## src/rtl/triangle_raster_scan_if.sv

```systemverilog
// Bundle between the triangle source, the raster scanner, the fill test and the pixel writer.
// master is the surrounding environment; slave is the scanner itself.
interface triangle_raster_scan_if;
  logic [2:0][2:0][15:0] tri_in;
  logic                  tri_valid;
  logic                  tri_ready;
  logic [11:0]           scan_hcount;
  logic [11:0]           scan_vcount;
  logic [2:0][2:0][15:0] scan_triangle;
  logic                  fill_is_within;
  logic                  frag_valid;
  logic [11:0]           frag_x;
  logic [11:0]           frag_y;
  logic                  tri_done;

  modport master (
    output tri_in, tri_valid, fill_is_within,
    input  tri_ready, scan_hcount, scan_vcount, scan_triangle,
           frag_valid, frag_x, frag_y, tri_done
  );

  modport slave (
    input  tri_in, tri_valid, fill_is_within,
    output tri_ready, scan_hcount, scan_vcount, scan_triangle,
           frag_valid, frag_x, frag_y, tri_done
  );
endinterface

```

## src/rtl/triangle_raster_scan.sv

```systemverilog
// Accepts one screen-space triangle, scans its clamped bounding box in raster
// order and re-aligns the fill test's coverage result into registered fragments.
module triangle_raster_scan #(
  parameter int FILL_LATENCY = 3,
  parameter int H_MAX        = 1279,
  parameter int V_MAX        = 719
) (
  input logic                   clk,
  input logic                   rst,
  triangle_raster_scan_if.slave bus
);
  localparam int CW = $clog2(FILL_LATENCY + 2);

  typedef enum logic [1:0] {
    IDLE  = 2'd0,
    BBOX  = 2'd1,
    SCAN  = 2'd2,
    DRAIN = 2'd3
  } state_t;

  function automatic logic [11:0] min3(input logic [11:0] a, input logic [11:0] b,
                                       input logic [11:0] c);
    logic [11:0] m;
    m = (a < b) ? a : b;
    return (m < c) ? m : c;
  endfunction

  function automatic logic [11:0] max3(input logic [11:0] a, input logic [11:0] b,
                                       input logic [11:0] c);
    logic [11:0] m;
    m = (a > b) ? a : b;
    return (m > c) ? m : c;
  endfunction

  function automatic logic [11:0] clamp(input logic [11:0] v, input logic [11:0] lim);
    return (v > lim) ? lim : v;
  endfunction

  state_t                state_r;
  logic                  tri_ready_r;
  logic [2:0][2:0][15:0] tri_r;
  logic [11:0]           x_r, y_r, xmin_r, xmax_r, ymax_r;
  logic [CW-1:0]         drain_cnt_r;
  logic [11:0]           bb_xmin_s, bb_xmax_s, bb_ymin_s, bb_ymax_s;
  logic                  issue_s, last_s;
  logic                  dl_issue_r [FILL_LATENCY];
  logic                  dl_last_r  [FILL_LATENCY];
  logic [11:0]           dl_x_r     [FILL_LATENCY];
  logic [11:0]           dl_y_r     [FILL_LATENCY];
  logic                  frag_valid_r, tri_done_r;
  logic [11:0]           frag_x_r, frag_y_r;

  // Clamped bounding box of the captured triangle; clamping keeps the scan counters from wrapping.
  always_comb begin
    bb_xmin_s = clamp(min3(tri_r[0][0][11:0], tri_r[1][0][11:0], tri_r[2][0][11:0]), 12'(H_MAX));
    bb_xmax_s = clamp(max3(tri_r[0][0][11:0], tri_r[1][0][11:0], tri_r[2][0][11:0]), 12'(H_MAX));
    bb_ymin_s = clamp(min3(tri_r[0][1][11:0], tri_r[1][1][11:0], tri_r[2][1][11:0]), 12'(V_MAX));
    bb_ymax_s = clamp(max3(tri_r[0][1][11:0], tri_r[1][1][11:0], tri_r[2][1][11:0]), 12'(V_MAX));
  end

  assign issue_s = (state_r == SCAN);
  assign last_s  = issue_s && (x_r == xmax_r) && (y_r == ymax_r);

  // Control FSM: capture, bbox, raster stepping and drain of the fill pipeline.
  always_ff @(posedge clk) begin
    if (rst) begin
      state_r     <= IDLE;
      tri_ready_r <= 1'b1;
      tri_r       <= '0;
      x_r         <= 12'd0;
      y_r         <= 12'd0;
      xmin_r      <= 12'd0;
      xmax_r      <= 12'd0;
      ymax_r      <= 12'd0;
      drain_cnt_r <= '0;
    end else begin
      case (state_r)
        IDLE: begin
          if (bus.tri_valid && tri_ready_r) begin
            tri_r       <= bus.tri_in;
            tri_ready_r <= 1'b0;
            state_r     <= BBOX;
          end
        end
        BBOX: begin
          xmin_r  <= bb_xmin_s;
          xmax_r  <= bb_xmax_s;
          ymax_r  <= bb_ymax_s;
          x_r     <= bb_xmin_s;
          y_r     <= bb_ymin_s;
          state_r <= SCAN;
        end
        SCAN: begin
          // The final point stays on the scan outputs while the pipeline drains.
          if (x_r == xmax_r) begin
            if (y_r == ymax_r) begin
              drain_cnt_r <= '0;
              state_r     <= DRAIN;
            end else begin
              x_r <= xmin_r;
              y_r <= y_r + 12'd1;
            end
          end else begin
            x_r <= x_r + 12'd1;
          end
        end
        DRAIN: begin
          if (drain_cnt_r == CW'(FILL_LATENCY)) begin
            tri_ready_r <= 1'b1;
            state_r     <= IDLE;
          end else begin
            drain_cnt_r <= drain_cnt_r + CW'(1);
          end
        end
        default: begin
          tri_ready_r <= 1'b1;
          state_r     <= IDLE;
        end
      endcase
    end
  end

  // Delay line matching the fill test latency, then the registered fragment stage.
  always_ff @(posedge clk) begin
    if (rst) begin
      for (int i = 0; i < FILL_LATENCY; i++) begin
        dl_issue_r[i] <= 1'b0;
        dl_last_r[i]  <= 1'b0;
        dl_x_r[i]     <= 12'd0;
        dl_y_r[i]     <= 12'd0;
      end
      frag_valid_r <= 1'b0;
      tri_done_r   <= 1'b0;
      frag_x_r     <= 12'd0;
      frag_y_r     <= 12'd0;
    end else begin
      dl_issue_r[0] <= issue_s;
      dl_last_r[0]  <= last_s;
      dl_x_r[0]     <= x_r;
      dl_y_r[0]     <= y_r;
      for (int i = 1; i < FILL_LATENCY; i++) begin
        dl_issue_r[i] <= dl_issue_r[i-1];
        dl_last_r[i]  <= dl_last_r[i-1];
        dl_x_r[i]     <= dl_x_r[i-1];
        dl_y_r[i]     <= dl_y_r[i-1];
      end
      frag_valid_r <= dl_issue_r[FILL_LATENCY-1] & bus.fill_is_within;
      tri_done_r   <= dl_issue_r[FILL_LATENCY-1] & dl_last_r[FILL_LATENCY-1];
      frag_x_r     <= dl_x_r[FILL_LATENCY-1];
      frag_y_r     <= dl_y_r[FILL_LATENCY-1];
    end
  end

  assign bus.tri_ready     = tri_ready_r;
  assign bus.scan_hcount   = x_r;
  assign bus.scan_vcount   = y_r;
  assign bus.scan_triangle = tri_r;
  assign bus.frag_valid    = frag_valid_r;
  assign bus.frag_x        = frag_x_r;
  assign bus.frag_y        = frag_y_r;
  assign bus.tri_done      = tri_done_r;
endmodule

```

## src/flat_wrapper.sv

```systemverilog
// flat-port wrapper written by rule: the top's interface ports become plain ports
module triangle_raster_scan_flat 
#(
  parameter int FILL_LATENCY = 3,
  parameter int H_MAX        = 1279,
  parameter int V_MAX        = 719
)
  (clk, rst, bus_tri_in, bus_tri_valid, bus_fill_is_within, bus_tri_ready, bus_scan_hcount, bus_scan_vcount, bus_scan_triangle, bus_frag_valid, bus_frag_x, bus_frag_y, bus_tri_done);
  triangle_raster_scan_if bus_i ();
  input logic clk;
  input logic rst;
  input wire logic [$bits(bus_i.tri_in)-1:0] bus_tri_in;
  input wire logic [$bits(bus_i.tri_valid)-1:0] bus_tri_valid;
  input wire logic [$bits(bus_i.fill_is_within)-1:0] bus_fill_is_within;
  output wire logic [$bits(bus_i.tri_ready)-1:0] bus_tri_ready;
  output wire logic [$bits(bus_i.scan_hcount)-1:0] bus_scan_hcount;
  output wire logic [$bits(bus_i.scan_vcount)-1:0] bus_scan_vcount;
  output wire logic [$bits(bus_i.scan_triangle)-1:0] bus_scan_triangle;
  output wire logic [$bits(bus_i.frag_valid)-1:0] bus_frag_valid;
  output wire logic [$bits(bus_i.frag_x)-1:0] bus_frag_x;
  output wire logic [$bits(bus_i.frag_y)-1:0] bus_frag_y;
  output wire logic [$bits(bus_i.tri_done)-1:0] bus_tri_done;
  assign bus_i.tri_in = bus_tri_in;
  assign bus_i.tri_valid = bus_tri_valid;
  assign bus_i.fill_is_within = bus_fill_is_within;
  assign bus_tri_ready = bus_i.tri_ready;
  assign bus_scan_hcount = bus_i.scan_hcount;
  assign bus_scan_vcount = bus_i.scan_vcount;
  assign bus_scan_triangle = bus_i.scan_triangle;
  assign bus_frag_valid = bus_i.frag_valid;
  assign bus_frag_x = bus_i.frag_x;
  assign bus_frag_y = bus_i.frag_y;
  assign bus_tri_done = bus_i.tri_done;
  triangle_raster_scan #(.FILL_LATENCY(FILL_LATENCY), .H_MAX(H_MAX), .V_MAX(V_MAX)) u_core (.clk(clk), .rst(rst), .bus(bus_i));
endmodule
```

## config.mk

```make
export PLATFORM = ihp-sg13g2
export DESIGN_NAME = triangle_raster_scan_flat
export DESIGN_NICKNAME = d
export VERILOG_FILES = /design/src/rtl/triangle_raster_scan_if.sv /design/src/rtl/triangle_raster_scan.sv /design/src/flat_wrapper.sv
export SDC_FILE = /design/constraint.sdc
export NUM_CORES = 1
export LEC_CHECK = 0
export ABC_AREA = 1
export BUFFER_PORTS_ARGS = -buffer_cell sg13g2_buf_4
export CAP_MARGIN = 20
export CORE_ASPECT_RATIO = 1.75
export CORE_MARGIN = 20
export CORE_UTILIZATION = 40
export CTS_BUF_LIST = sg13g2_buf_2 sg13g2_buf_4 sg13g2_buf_8
export CTS_CLUSTER_DIAMETER = 80
export DETAILED_ROUTE_END_ITERATION = 8
export PLACE_DENSITY = 0.74
export SLEW_MARGIN = 20
export SYNTH_ARGS = -nofsm -noshare
export SYNTH_HDL_FRONTEND = slang
export SYNTH_SLANG_ARGS = --single-unit
```

## constraint.sdc

```tcl
create_clock -name clk -period 5.1 [get_ports clk]
set_input_delay 1.02 -clock clk [delete_from_list [all_inputs] [get_ports clk]]
set_output_delay 1.02 -clock clk [all_outputs]
set_load 0.01 [all_outputs]
```

==> results_dict.tcl, run 1 <==
set metrics [dict create \
    mostFrequentLayoutCell "sg13g2_buf_4" \
    syn_area_um2 27840 \
    detailedRoute.firstPassIterationCount 5 \
    vias_per_cell 5.403 \
    worst_pin_slew_ps 366.5 \
    ant_nets 0 \
    number_of_max_cap_violations 0 \
    setup-tns-final_ps 0 \
    post_synth_num_cell_types 33 \
    hp-class "reg -> reg" \
    cts_num_sinks 310 \
    setup_repair_after_global_routing_missed_its_margin "no" \
    floorplan.initialDensity 0.4063 \
    detailed_place_hpwl_mm 54.21 \
    die_height_um 389.0 \
    layout.cells.most_common_list "sg13g2_buf_4, sg13g2_dfrbpq_1, sg13g2_tiehi, sg13g2_o21ai_1, sg13g2_nand2_1" \
    cts.path.max_buffers 3 \
    postCtsHoldBufs 0 \
    routed_metal2_length_mm 33.14 \
    antenna_cells_inserted 0 \
    pin_count_of_the_biggest_net_entering_global_routing 9 \
    period_share 0.7033 \
    vdd_ir_drop_max_v 0.01044 \
    report.final.setup_viol 0 \
    layout.cell_area.non_filler_um2 36240 \
    drt_wl_total_mm 64.38 \
    crit_arrival_ps 3770 \
    grt_pass1_vias 13499 \
    synth_area_per_cell_um2 15.16 \
    clock_tree_from_tritoncts "built" \
    htreeDepth 3 \
    total_nets_final 2712 \
    drv_fanout 0 \
    postSynth.topFlopCell "sg13g2_dfrbpq_1" \
    antenna_found_initial 0 \
    wl_metal3_mm 28.90 \
    worst_path_max_delay_cell "sg13g2_nand3_1" \
    grt_pass1_wl_mm 97.07 \
    synth_seq_area_share 0.5455 \
    worst_setup_path_end_kind "register" \
    setup.worst_path.start_class "register" \
    floorplan.die_area_um2 93140 \
    yosys_warnings 3 \
    synth_seq_cells 310 \
    design.core.area_um2 68520 \
    final.min_clock_period_ps 3587 \
    tap_cells 0 \
    cts_resized 0 \
    drt_iter0_drc 888 \
    cts.repair_timing.setup_buffer_count 0 \
    routed_wire_length_per_instance_um 25.10 \
    hold_viol_final 0 \
    cts_buffers 48 \
    detailed_place.area_um2 35070 \
    clk_transition_reported_paths_ps 30 \
    netlist_instances 1837 \
    path_class "reg -> reg" \
    cts_root_buffer "sg13g2_buf_8" \
    gp_routability_congestion 0.6843 \
    fin_worst_hold_slack_ps 254.3 \
    fmaxAchievable_ghz 0.2788 \
    globalRouteTotalUtil 0.08980 \
    timing.critical_path.fanout_max 8 \
    leakagePower_nw 2214 \
    row_count 91 \
    drive_above_1_share 0.1653 \
    run_status "completed" \
    io_buffers 342 \
    fp.dieW_um 239.4 \
    critPathMostFrequentCell "sg13g2_nand2_1" \
    slew_viol_final 0 \
    cp_slowest_stage_delay_ps 300 \
    io_pins 343 \
    num_vias 13859 \
    cp_data_required_time_ps 5280 \
    overflow 0 \
    post-route-drc-count 0 \
    worst_clock_skew_ps 12.62 \
    slew_headroom 0.8538 \
    wl_metal4_mm 2.344 \
    syn_to_final_growth_pct 30.15 \
    power_density_nw_per_um2 269.1 \
    worstSkewPairLatency_ps 310 \
]
[logic make-up after synthesis]
logic type	Yosys count	synth area share
AO/OA/AOI/OAI	509	0.1708
XOR/XNOR	25	0.01303
flip-flops	310	0.5455
buffers and inverters	332	0.07788
other	1	0.0002607
AND/OR/NAND/NOR	660	0.1926
[registers in the layout, indices dropped and copies added, names as in the netlist, 2 cells and up]
register	count
u_core.bus.scan_hcount	12
u_core.bus.frag_x	12
u_core.ymax_r	10
u_core.dl_last_r	3
u_core.bus.frag_y	12
u_core.dl_y_r	36
u_core.drain_cnt_r	3
u_core.xmin_r	11
u_core.dl_x_r	36
u_core.xmax_r	11
u_core.dl_issue_r	3
u_core.state_r	2
u_core.bus.scan_vcount	12
u_core.bus.scan_triangle	144
[worst max-delay path: cells and delay by family, from the launching register on]
| family | cells | cell delay, ps |
|---|---|---|
| AOI/OAI and AO/OA | 3 | 370 |
| buffers and inverters | 5 | 590 |
| and+or+nand+nor | 19 | 2280 |
| DFF | 1 | 230 |
[per-layer routing]
metal,vias to the layer above,share of wire,GRT usage
Metal2,6079,0.51,0.2225
Metal1,7380,-,-
Metal4,0,0.036,0.001835
Metal5,-,0,0
Metal3,400,0.45,0.1429
[worst paths after layout]
check	start	endpoint	slack [ps]	depth (start not counted)
worst max-delay path	u_core.bus.scan_triangle[24]$_SDFFE_PP0P_	u_core.ymax_r[0]$_SDFFE_PP0P_	1510	27
worst min-delay path	u_core.dl_y_r[1][10]$_SDFF_PP0_	u_core.dl_y_r[2][10]$_SDFF_PP0_	250	1
worst max register to register	u_core.bus.scan_triangle[24]$_SDFFE_PP0P_	u_core.ymax_r[0]$_SDFFE_PP0P_	1510	27
worst min register to register	u_core.dl_y_r[1][10]$_SDFF_PP0_	u_core.dl_y_r[2][10]$_SDFF_PP0_	250	1
[final cells by class]
type,instances,area (µm²)
fill,3941,32290
inverter,229,1252
clock inverter,2,10.89
timing repair buffer,471,5900
sequential,310,15190
clock buffer,49,1156
tie,310,2250
multi-input combinational,1194,10480
[Yosys cell counts (19+ instances only)]
| cell | instances | share of area |
|---|---|---|
| sg13g2_a21oi_1 | 207 | 0.067 |
| sg13g2_a22oi_1 | 20 | 0.0078 |
| sg13g2_buf_1 | 84 | 0.022 |
| sg13g2_dfrbpq_1 | 310 | 0.55 |
| sg13g2_inv_1 | 226 | 0.044 |
| sg13g2_nand2_1 | 259 | 0.068 |
| sg13g2_nand2b_1 | 19 | 0.0062 |
| sg13g2_nand3_1 | 51 | 0.017 |
| sg13g2_nor2_1 | 168 | 0.044 |
| sg13g2_nor2b_1 | 87 | 0.028 |
| sg13g2_nor3_1 | 26 | 0.0085 |
| sg13g2_o21ai_1 | 263 | 0.086 |
[stage by stage]
| step | utilization | total power, mW | setup WS (ps) | instances |
|---|---|---|---|---|
| floorplan | - | 7.214 | 2540 | 2146 |
| global placement | 0.5118 | 8.338 | 1738 | 2514 |
| detailed placement | 0.5118 | 8.462 | 1549 | 2514 |
| CTS | 0.5288 | 9.777 | 1536 | 2565 |
| global route | 0.5288 | 10.41 | 1078 | 2565 |
| finish | 0.5288 | 9.750 | 1513 | 2565 |
[power by group]
part / switching, mW / internal (mW) / total, mW
Combinational: 2.49 / 1.58 / 4.07
Clock: 0.597 / 0.710 / 1.31
Sequential: 0.312 / 4.06 / 4.37
Total: 3.40 / 6.35 / 9.75
No activity file was read; power rests on OpenSTA's default activity.
==> run 2, diff against run 1 <==
Clock period 5.1 ns to 3.65 ns, I/O delays scaled along.
==> run 2 against run 1 <==
Effect of this change:
- final cell count grew 0.12%
- core utilization grew 0.053 points
- global-route usage is essentially flat
- wire length grew 0.29%
- via count grew 0.19%
- clock power grew 40%
- sequential cell count is the same
- worst setup slack lost 1100 ps
- critical endpoint is now u_core.ymax_r[6]$_SDFFE_PP0P_
- largest cell class unchanged
- largest power group unchanged
==> results_dict.tcl, run 2 (same netlist as run 1, synthesis figures left out) <==
set metrics [dict create \
    number_of_max_cap_violations 0 \
    setup_repair_after_global_routing_missed_its_margin "no" \
    antenna_cells_inserted 0 \
    run_status "completed" \
    fmaxAchievable_ghz 0.3099 \
    cp_top_family "simple AND/OR/NAND/NOR gates" \
    worst_pin_slew_ps 388.1 \
    finish.cell_count_without_fillers 2568 \
    period_share 0.8841 \
    critPathMostFrequentCell "sg13g2_nand3_1" \
    clk_transition_reported_paths_ps 30 \
    report.final.setup_viol 0 \
    dpl.cell_count 2517 \
    layout.cells.most_common_list "sg13g2_buf_4, sg13g2_dfrbpq_1, sg13g2_tiehi, sg13g2_o21ai_1, sg13g2_nand2_1" \
    power_density_nw_per_um2 375.5 \
    die_height_um 389.0 \
    cts_num_sinks 310 \
    largest_register_ffs 144 \
    worstHoldEndpoint "u_core.dl_x_r[2][2]$_SDFF_PP0_" \
    routed_wire_length_per_instance_um 25.15 \
    drt_iter0_drc 696 \
    drv_fanout 0 \
    hp-class "reg -> reg" \
    mostFrequentLayoutCell "sg13g2_buf_4" \
    critical_path.reg2reg.startpoint "u_core.bus.scan_triangle[75]$_SDFFE_PP0P_" \
    overflow 0 \
    cts_buffers 48 \
    reg2regPathDepth 26 \
    detailedRoute.firstPassIterationCount 5 \
    worst_r2r_endpoint "u_core.ymax_r[6]$_SDFFE_PP0P_" \
    cp_slowest_stage_delay_ps 230 \
    worst_setup_path_end_kind "register" \
    r2r_setup_slack_ps 420 \
    worst_clock_skew_ps 18.90 \
    setup-tns-final_ps 0 \
    cts_root_buffer "sg13g2_buf_8" \
    cp_num_buf_inv 5 \
    io_buffers 342 \
    floorplan.initialDensity 0.4063 \
    drt_wl_total_mm 64.57 \
    crit_arrival_ps 3410 \
    clock_tree_from_tritoncts "built" \
    num_vias 13886 \
    final.min_clock_period_ps 3227 \
    hold_depth 1 \
    vdd_ir_drop_max_v 0.009306 \
    post-route-drc-count 0 \
    fill_cells 3901 \
    total_nets_final 2716 \
    grt_pass1_wl_mm 97.47 \
    syn_to_final_growth_pct 30.28 \
    ant_nets 0 \
    globalRouteTotalUtil 0.09011 \
    antenna_found_initial 0 \
    leakagePower_nw 2222 \
    power.total_mw 13.62 \
    cts.path.max_buffers 3 \
    hold_path_startpoint "u_core.dl_x_r[1][2]$_SDFF_PP0_" \
    grt_pass1_vias 13664 \
    gp_routability_congestion 0.6794 \
    cp_data_required_time_ps 3830 \
    io_pins 343 \
    slew_headroom 0.8452 \
    slew_viol_final 0 \
    timing.critical_path.fanout_max 8 \
    tap_cells 0 \
    drive_above_1_share 0.1667 \
    fp.dieW_um 239.4 \
    detailed_place_hpwl_mm 54.45 \
    vias_per_cell 5.407 \
    row_count 91 \
    postLayoutCoreUtil 0.5294 \
    hold_viol_final 0 \
    worst_path_max_delay_cell "sg13g2_dfrbpq_1" \
    floorplan.die_area_um2 93140 \
    pin_count_of_the_biggest_net_entering_global_routing 9 \
    path_class "reg -> reg" \
    htreeDepth 3 \
    worstSkewPairLatency_ps 310 \
    setup.worst_path.start_class "register" \
    design.core.area_um2 68520 \
]
[run 2: changes by cell type in the layout (fill, tap and decap cells not counted), sizes merged]
cell | before | now
buf | 520 | 524
inv | 231 | 230
[run 2: final cells by class]
class	instances	area [µm²]	share of cell area
clock inverter	1	7.258	0.0002001
multi-input combinational	1194	10480	0.2889
clock buffer	49	1156	0.03186
tie	310	2250	0.06203
timing repair buffer	475	5940	0.1638
inverter	229	1252	0.03452
sequential	310	15190	0.4187
[run 2: worst register-to-register path, stage delays in order (launching register included)]
cell	delay [ps]
sg13g2_dfrbpq_1	230
sg13g2_nor2_2	140
sg13g2_nor2_2	70
sg13g2_nor2b_2	90
sg13g2_inv_2	50
sg13g2_nor3_2	140
sg13g2_nand3_1	220
sg13g2_nand2_2	120
sg13g2_o21ai_1	210
sg13g2_buf_1	190
sg13g2_o21ai_1	170
sg13g2_inv_1	60
sg13g2_a22oi_1	110
sg13g2_nand3b_1	110
sg13g2_nand3_1	70
sg13g2_nand2_1	40
sg13g2_nand3_1	210
sg13g2_nand2_2	110
sg13g2_buf_1	150
sg13g2_nand2_1	70
sg13g2_o21ai_1	60
sg13g2_nand2_1	90
sg13g2_nand2_2	50
sg13g2_nand3_1	110
sg13g2_buf_4	140
sg13g2_nor2b_2	50
sg13g2_nor2_1	30
[run 2: worst max path at each step]
| stage | to | start | cells past startpoint | slack [ps] |
|---|---|---|---|---|
| floorplan | u_core.ymax_r[0]$_SDFFE_PP0P_ | u_core.bus.scan_triangle[75]$_SDFFE_PP0P_ | 30 | 1090 |
| global placement | u_core.ymax_r[3]$_SDFFE_PP0P_ | u_core.bus.scan_triangle[75]$_SDFFE_PP0P_ | 25 | 500 |
| detailed placement | u_core.ymax_r[3]$_SDFFE_PP0P_ | u_core.bus.scan_triangle[75]$_SDFFE_PP0P_ | 25 | 350 |
| CTS | u_core.ymax_r[3]$_SDFFE_PP0P_ | u_core.bus.scan_triangle[75]$_SDFFE_PP0P_ | 25 | 330 |
| global route | u_core.ymax_r[6]$_SDFFE_PP0P_ | u_core.bus.scan_triangle[74]$_SDFFE_PP0P_ | 25 | 6 |
| finish | u_core.ymax_r[6]$_SDFFE_PP0P_ | u_core.bus.scan_triangle[75]$_SDFFE_PP0P_ | 26 | 420 |
[run 2: stage by stage]
step | setup slack (ps) | hold slack, ps | cell area (µm²)
after CTS | 330.5 | 249.9 | 36260
after global placement | 499.6 | 247.3 | 35090
after detailed placement | 350.7 | 247.8 | 35090
after floorplan | 1090 | 246.4 | 30080
after global routing | 5.892 | 258.3 | 36270
final | 423.0 | 248.9 | 36270
[run 2: power breakdown]
part           total, mW  switching, mW  internal [mW]
combinational       5.68           3.46           2.22
sequential          6.12          0.439           5.68
clock               1.83          0.835          0.991
[run 2: layer usage]
metal / wire length (µm) / up-vias / track usage
Metal1: - / 7385 / -
Metal2: 32350 / 6071 / 0.2205
Metal3: 29100 / 428 / 0.1452
Metal4: 3117 / 2 / 0.002432
Metal5: 10 / - / 0
[run 2: timing repair]
| item | 4_1_cts | 5_1_grt |
|---|---|---|
| endpoints found under the setup margin | 0 | 6 |
| gates resized for setup | 0 | 0 |
| hold endpoints to repair | 0 | 0 |
| setup buffers | 0 | 1 |
| hold buffers | 0 | 0 |
==> run 3, diff against run 2 <==
==> constraint.sdc (replaced) <==
create_clock -name clk -period 3.65 [get_ports clk]
set_input_delay 0 -clock clk [delete_from_list [all_inputs] [get_ports clk]]
set_output_delay 0 -clock clk [all_outputs]
set_load 0.01 [all_outputs]
==> run 3 against run 2 <==
Effect of this change:
- die area did not move
- worst hold slack worse by 200 ps
- largest power group unchanged
- wire length up 10%
==> results_dict.tcl, run 3 (same netlist as run 1, synthesis figures left out) <==
set metrics [dict create \
    run_status "completed" \
    worst_pin_slew_ps 382.2 \
    num_vias 14906 \
    gp_routability_congestion 0.6794 \
    critical_path_cell_count 29 \
    path_class "reg -> reg" \
    overflow 0 \
    cp_num_buf_inv 5 \
    grt_pass1_vias 14702 \
    timing.critical_path.fanout_max 8 \
    floorplan.die_area_um2 93140 \
    grt_pass1_wl_mm 106.6 \
    tap_cells 0 \
    power_density_nw_per_um2 357.2 \
    vdd_ir_drop_max_v 0.01872 \
    cts.path.max_buffers 3 \
    detailed_place_hpwl_mm 54.34 \
    fp.dieW_um 239.4 \
    worst_path_max_delay_cell "sg13g2_dfrbpq_1" \
    htreeDepth 3 \
    ant_nets 0 \
    critPathMostFrequentCell "sg13g2_nand2_1" \
    routed_wire_length_per_instance_um 26.24 \
    fmaxAchievable_ghz 0.3064 \
    drv_fanout 0 \
    clockPowerShare 0.132 \
    vias_per_cell 5.500 \
    globalRouteTotalUtil 0.09838 \
    setup.worst_path.start_class "register" \
    io_pins 343 \
    design.core.area_um2 68520 \
    power.total_mw 13.80 \
    number_of_max_cap_violations 0 \
    worstHoldEndpoint "u_core.state_r[0]$_SDFFE_PP0P_" \
    pin_count_of_the_biggest_net_entering_global_routing 9 \
    cp_slowest_stage_delay_ps 220 \
    die_height_um 389.0 \
    largest_register_ffs 144 \
    hold_depth 5 \
    cp_top_family "simple AND/OR/NAND/NOR gates" \
    postLayoutCoreUtil 0.5638 \
    cts_buffers 48 \
    cts_resized 0 \
    antenna_found_initial 0 \
    io_buffers 342 \
    worst_clock_skew_ps 13.20 \
    clk_transition_reported_paths_ps 30 \
    cts_num_sinks 310 \
    detailed_place.area_um2 35060 \
    switching_share 0.3505 \
    cp_data_required_time_ps 3810 \
    cts_root_buffer "sg13g2_buf_8" \
    hold_path_startpoint "bus_tri_valid" \
    finish.cell_count_without_fillers 2710 \
    slew_viol_final 0 \
    critical_path.reg2reg.startpoint "u_core.bus.scan_triangle[75]$_SDFFE_PP0P_" \
    r2r_setup_slack_ps 390 \
    row_count 91 \
    report.final.setup_viol 0 \
    leakagePower_nw 2154 \
    detailedRoute.firstPassIterationCount 4 \
    hp-class "in -> reg" \
    layout.cells.most_common_list "sg13g2_buf_4, sg13g2_dfrbpq_1, sg13g2_tiehi, sg13g2_o21ai_1, sg13g2_nand2_1" \
    drive_above_1_share 0.1576 \
    worst_r2r_endpoint "u_core.bus.scan_vcount[2]$_SDFFE_PP0P_" \
    final.min_clock_period_ps 3263 \
    clock_tree_from_tritoncts "built" \
    layout.cell_area.non_filler_um2 38630 \
    fin_worst_hold_slack_ps 52.19 \
    syn_to_final_growth_pct 38.76 \
    dpl.cell_count 2512 \
    worstSkewPairLatency_ps 300 \
    drt_wl_total_mm 71.12 \
    period_share 0.8941 \
    setup-tns-final_ps 0 \
    fill_cells 3590 \
    dp_slack_ps 341.5 \
    slew_headroom 0.8476 \
    drt_iter0_drc 904 \
    total_nets_final 2858 \
    comb_power_share 0.424 \
    hold_viol_final 0 \
    power_frac_seq 0.444 \
    final_critical_path_setup_slack_ps 386.7 \
    antenna_cells_inserted 0 \
    setup_repair_after_global_routing_missed_its_margin "no" \
    mostFrequentLayoutCell "sg13g2_buf_4" \
    post-route-drc-count 0 \
    worst_setup_path_end_kind "register" \
    reg2regPathDepth 29 \
    power.net_switching_mw 4.836 \
    floorplan.initialDensity 0.4063 \
    crit_arrival_ps 3420 \
    intPower_mw 8.961 \
]
[run 3: cell types whose count changed in the layout (fill, tap and decap cells not counted), sizes merged]
| cell | delta |
|---|---|
| dlygate4sd3 | +147 |
| buf | -5 |
[run 3: what timing repair did]
item	4_1_cts	5_1_grt
setup buffers	0	1
hold buffers	147	0
endpoints found under the setup margin	0	3
endpoints found under the hold margin	152	0
[run 3: power groups by stage]
| stage | clock network, mW | logic [mW] | registers (mW) |
|---|---|---|---|
| after global routing | 1.97 | 6.54 | 6.19 |
| after floorplan | 0 | 3.97 | 6.11 |
| after CTS | 1.85 | 5.77 | 6.12 |
| after detailed placement | 0 | 5.64 | 6.16 |
| after global placement | 0 | 5.50 | 6.14 |
| final | 1.82 | 5.85 | 6.13 |
[run 3: worst max path at each step]
| stage | slack (ps) | from | endpoint |
|---|---|---|---|
| 2_1_floorplan | 1090 | u_core.bus.scan_triangle[75]$_SDFFE_PP0P_ | u_core.ymax_r[0]$_SDFFE_PP0P_ |
| 3_3_place_gp | 530 | u_core.bus.scan_triangle[75]$_SDFFE_PP0P_ | u_core.ymax_r[3]$_SDFFE_PP0P_ |
| 3_5_place_dp | 340 | u_core.bus.scan_triangle[75]$_SDFFE_PP0P_ | u_core.ymax_r[3]$_SDFFE_PP0P_ |
| 4_1_cts | 320 | u_core.bus.scan_triangle[75]$_SDFFE_PP0P_ | u_core.ymax_r[3]$_SDFFE_PP0P_ |
| 5_1_grt | 60 | u_core.bus.scan_triangle[75]$_SDFFE_PP0P_ | u_core.bus.scan_vcount[7]$_SDFFE_PP0P_ |
| 6_report | 390 | u_core.bus.scan_triangle[75]$_SDFFE_PP0P_ | u_core.bus.scan_vcount[2]$_SDFFE_PP0P_ |
[run 3: tightest hold or removal path: stages]
cell	delay, ps
sg13g2_buf_4	60
sg13g2_nand2_1	70
sg13g2_a21oi_1	80
sg13g2_nand2_1	40
sg13g2_a21oi_1	60
[run 3: cell type report]
type                       instances  area [µm²]  share of cell area
clock inverter                     1       7.258           0.0001879
multi-input combinational       1194       10480              0.2713
sequential                       310       15190              0.3931
clock buffer                      49        1156             0.02992
tie                              310        2250             0.05824
timing repair buffer             617        8303              0.2149
inverter                         229        1252             0.03241
[run 3: layer usage]
metal | vias up | global-route usage | wire length, µm | share of wire
Metal5 | - | 0 | 10 | 0.00014
Metal4 | 9 | 0.006149 | 3507 | 0.049
Metal1 | 7676 | - | - | -
Metal3 | 544 | 0.1497 | 30660 | 0.43
Metal2 | 6677 | 0.2483 | 36950 | 0.52
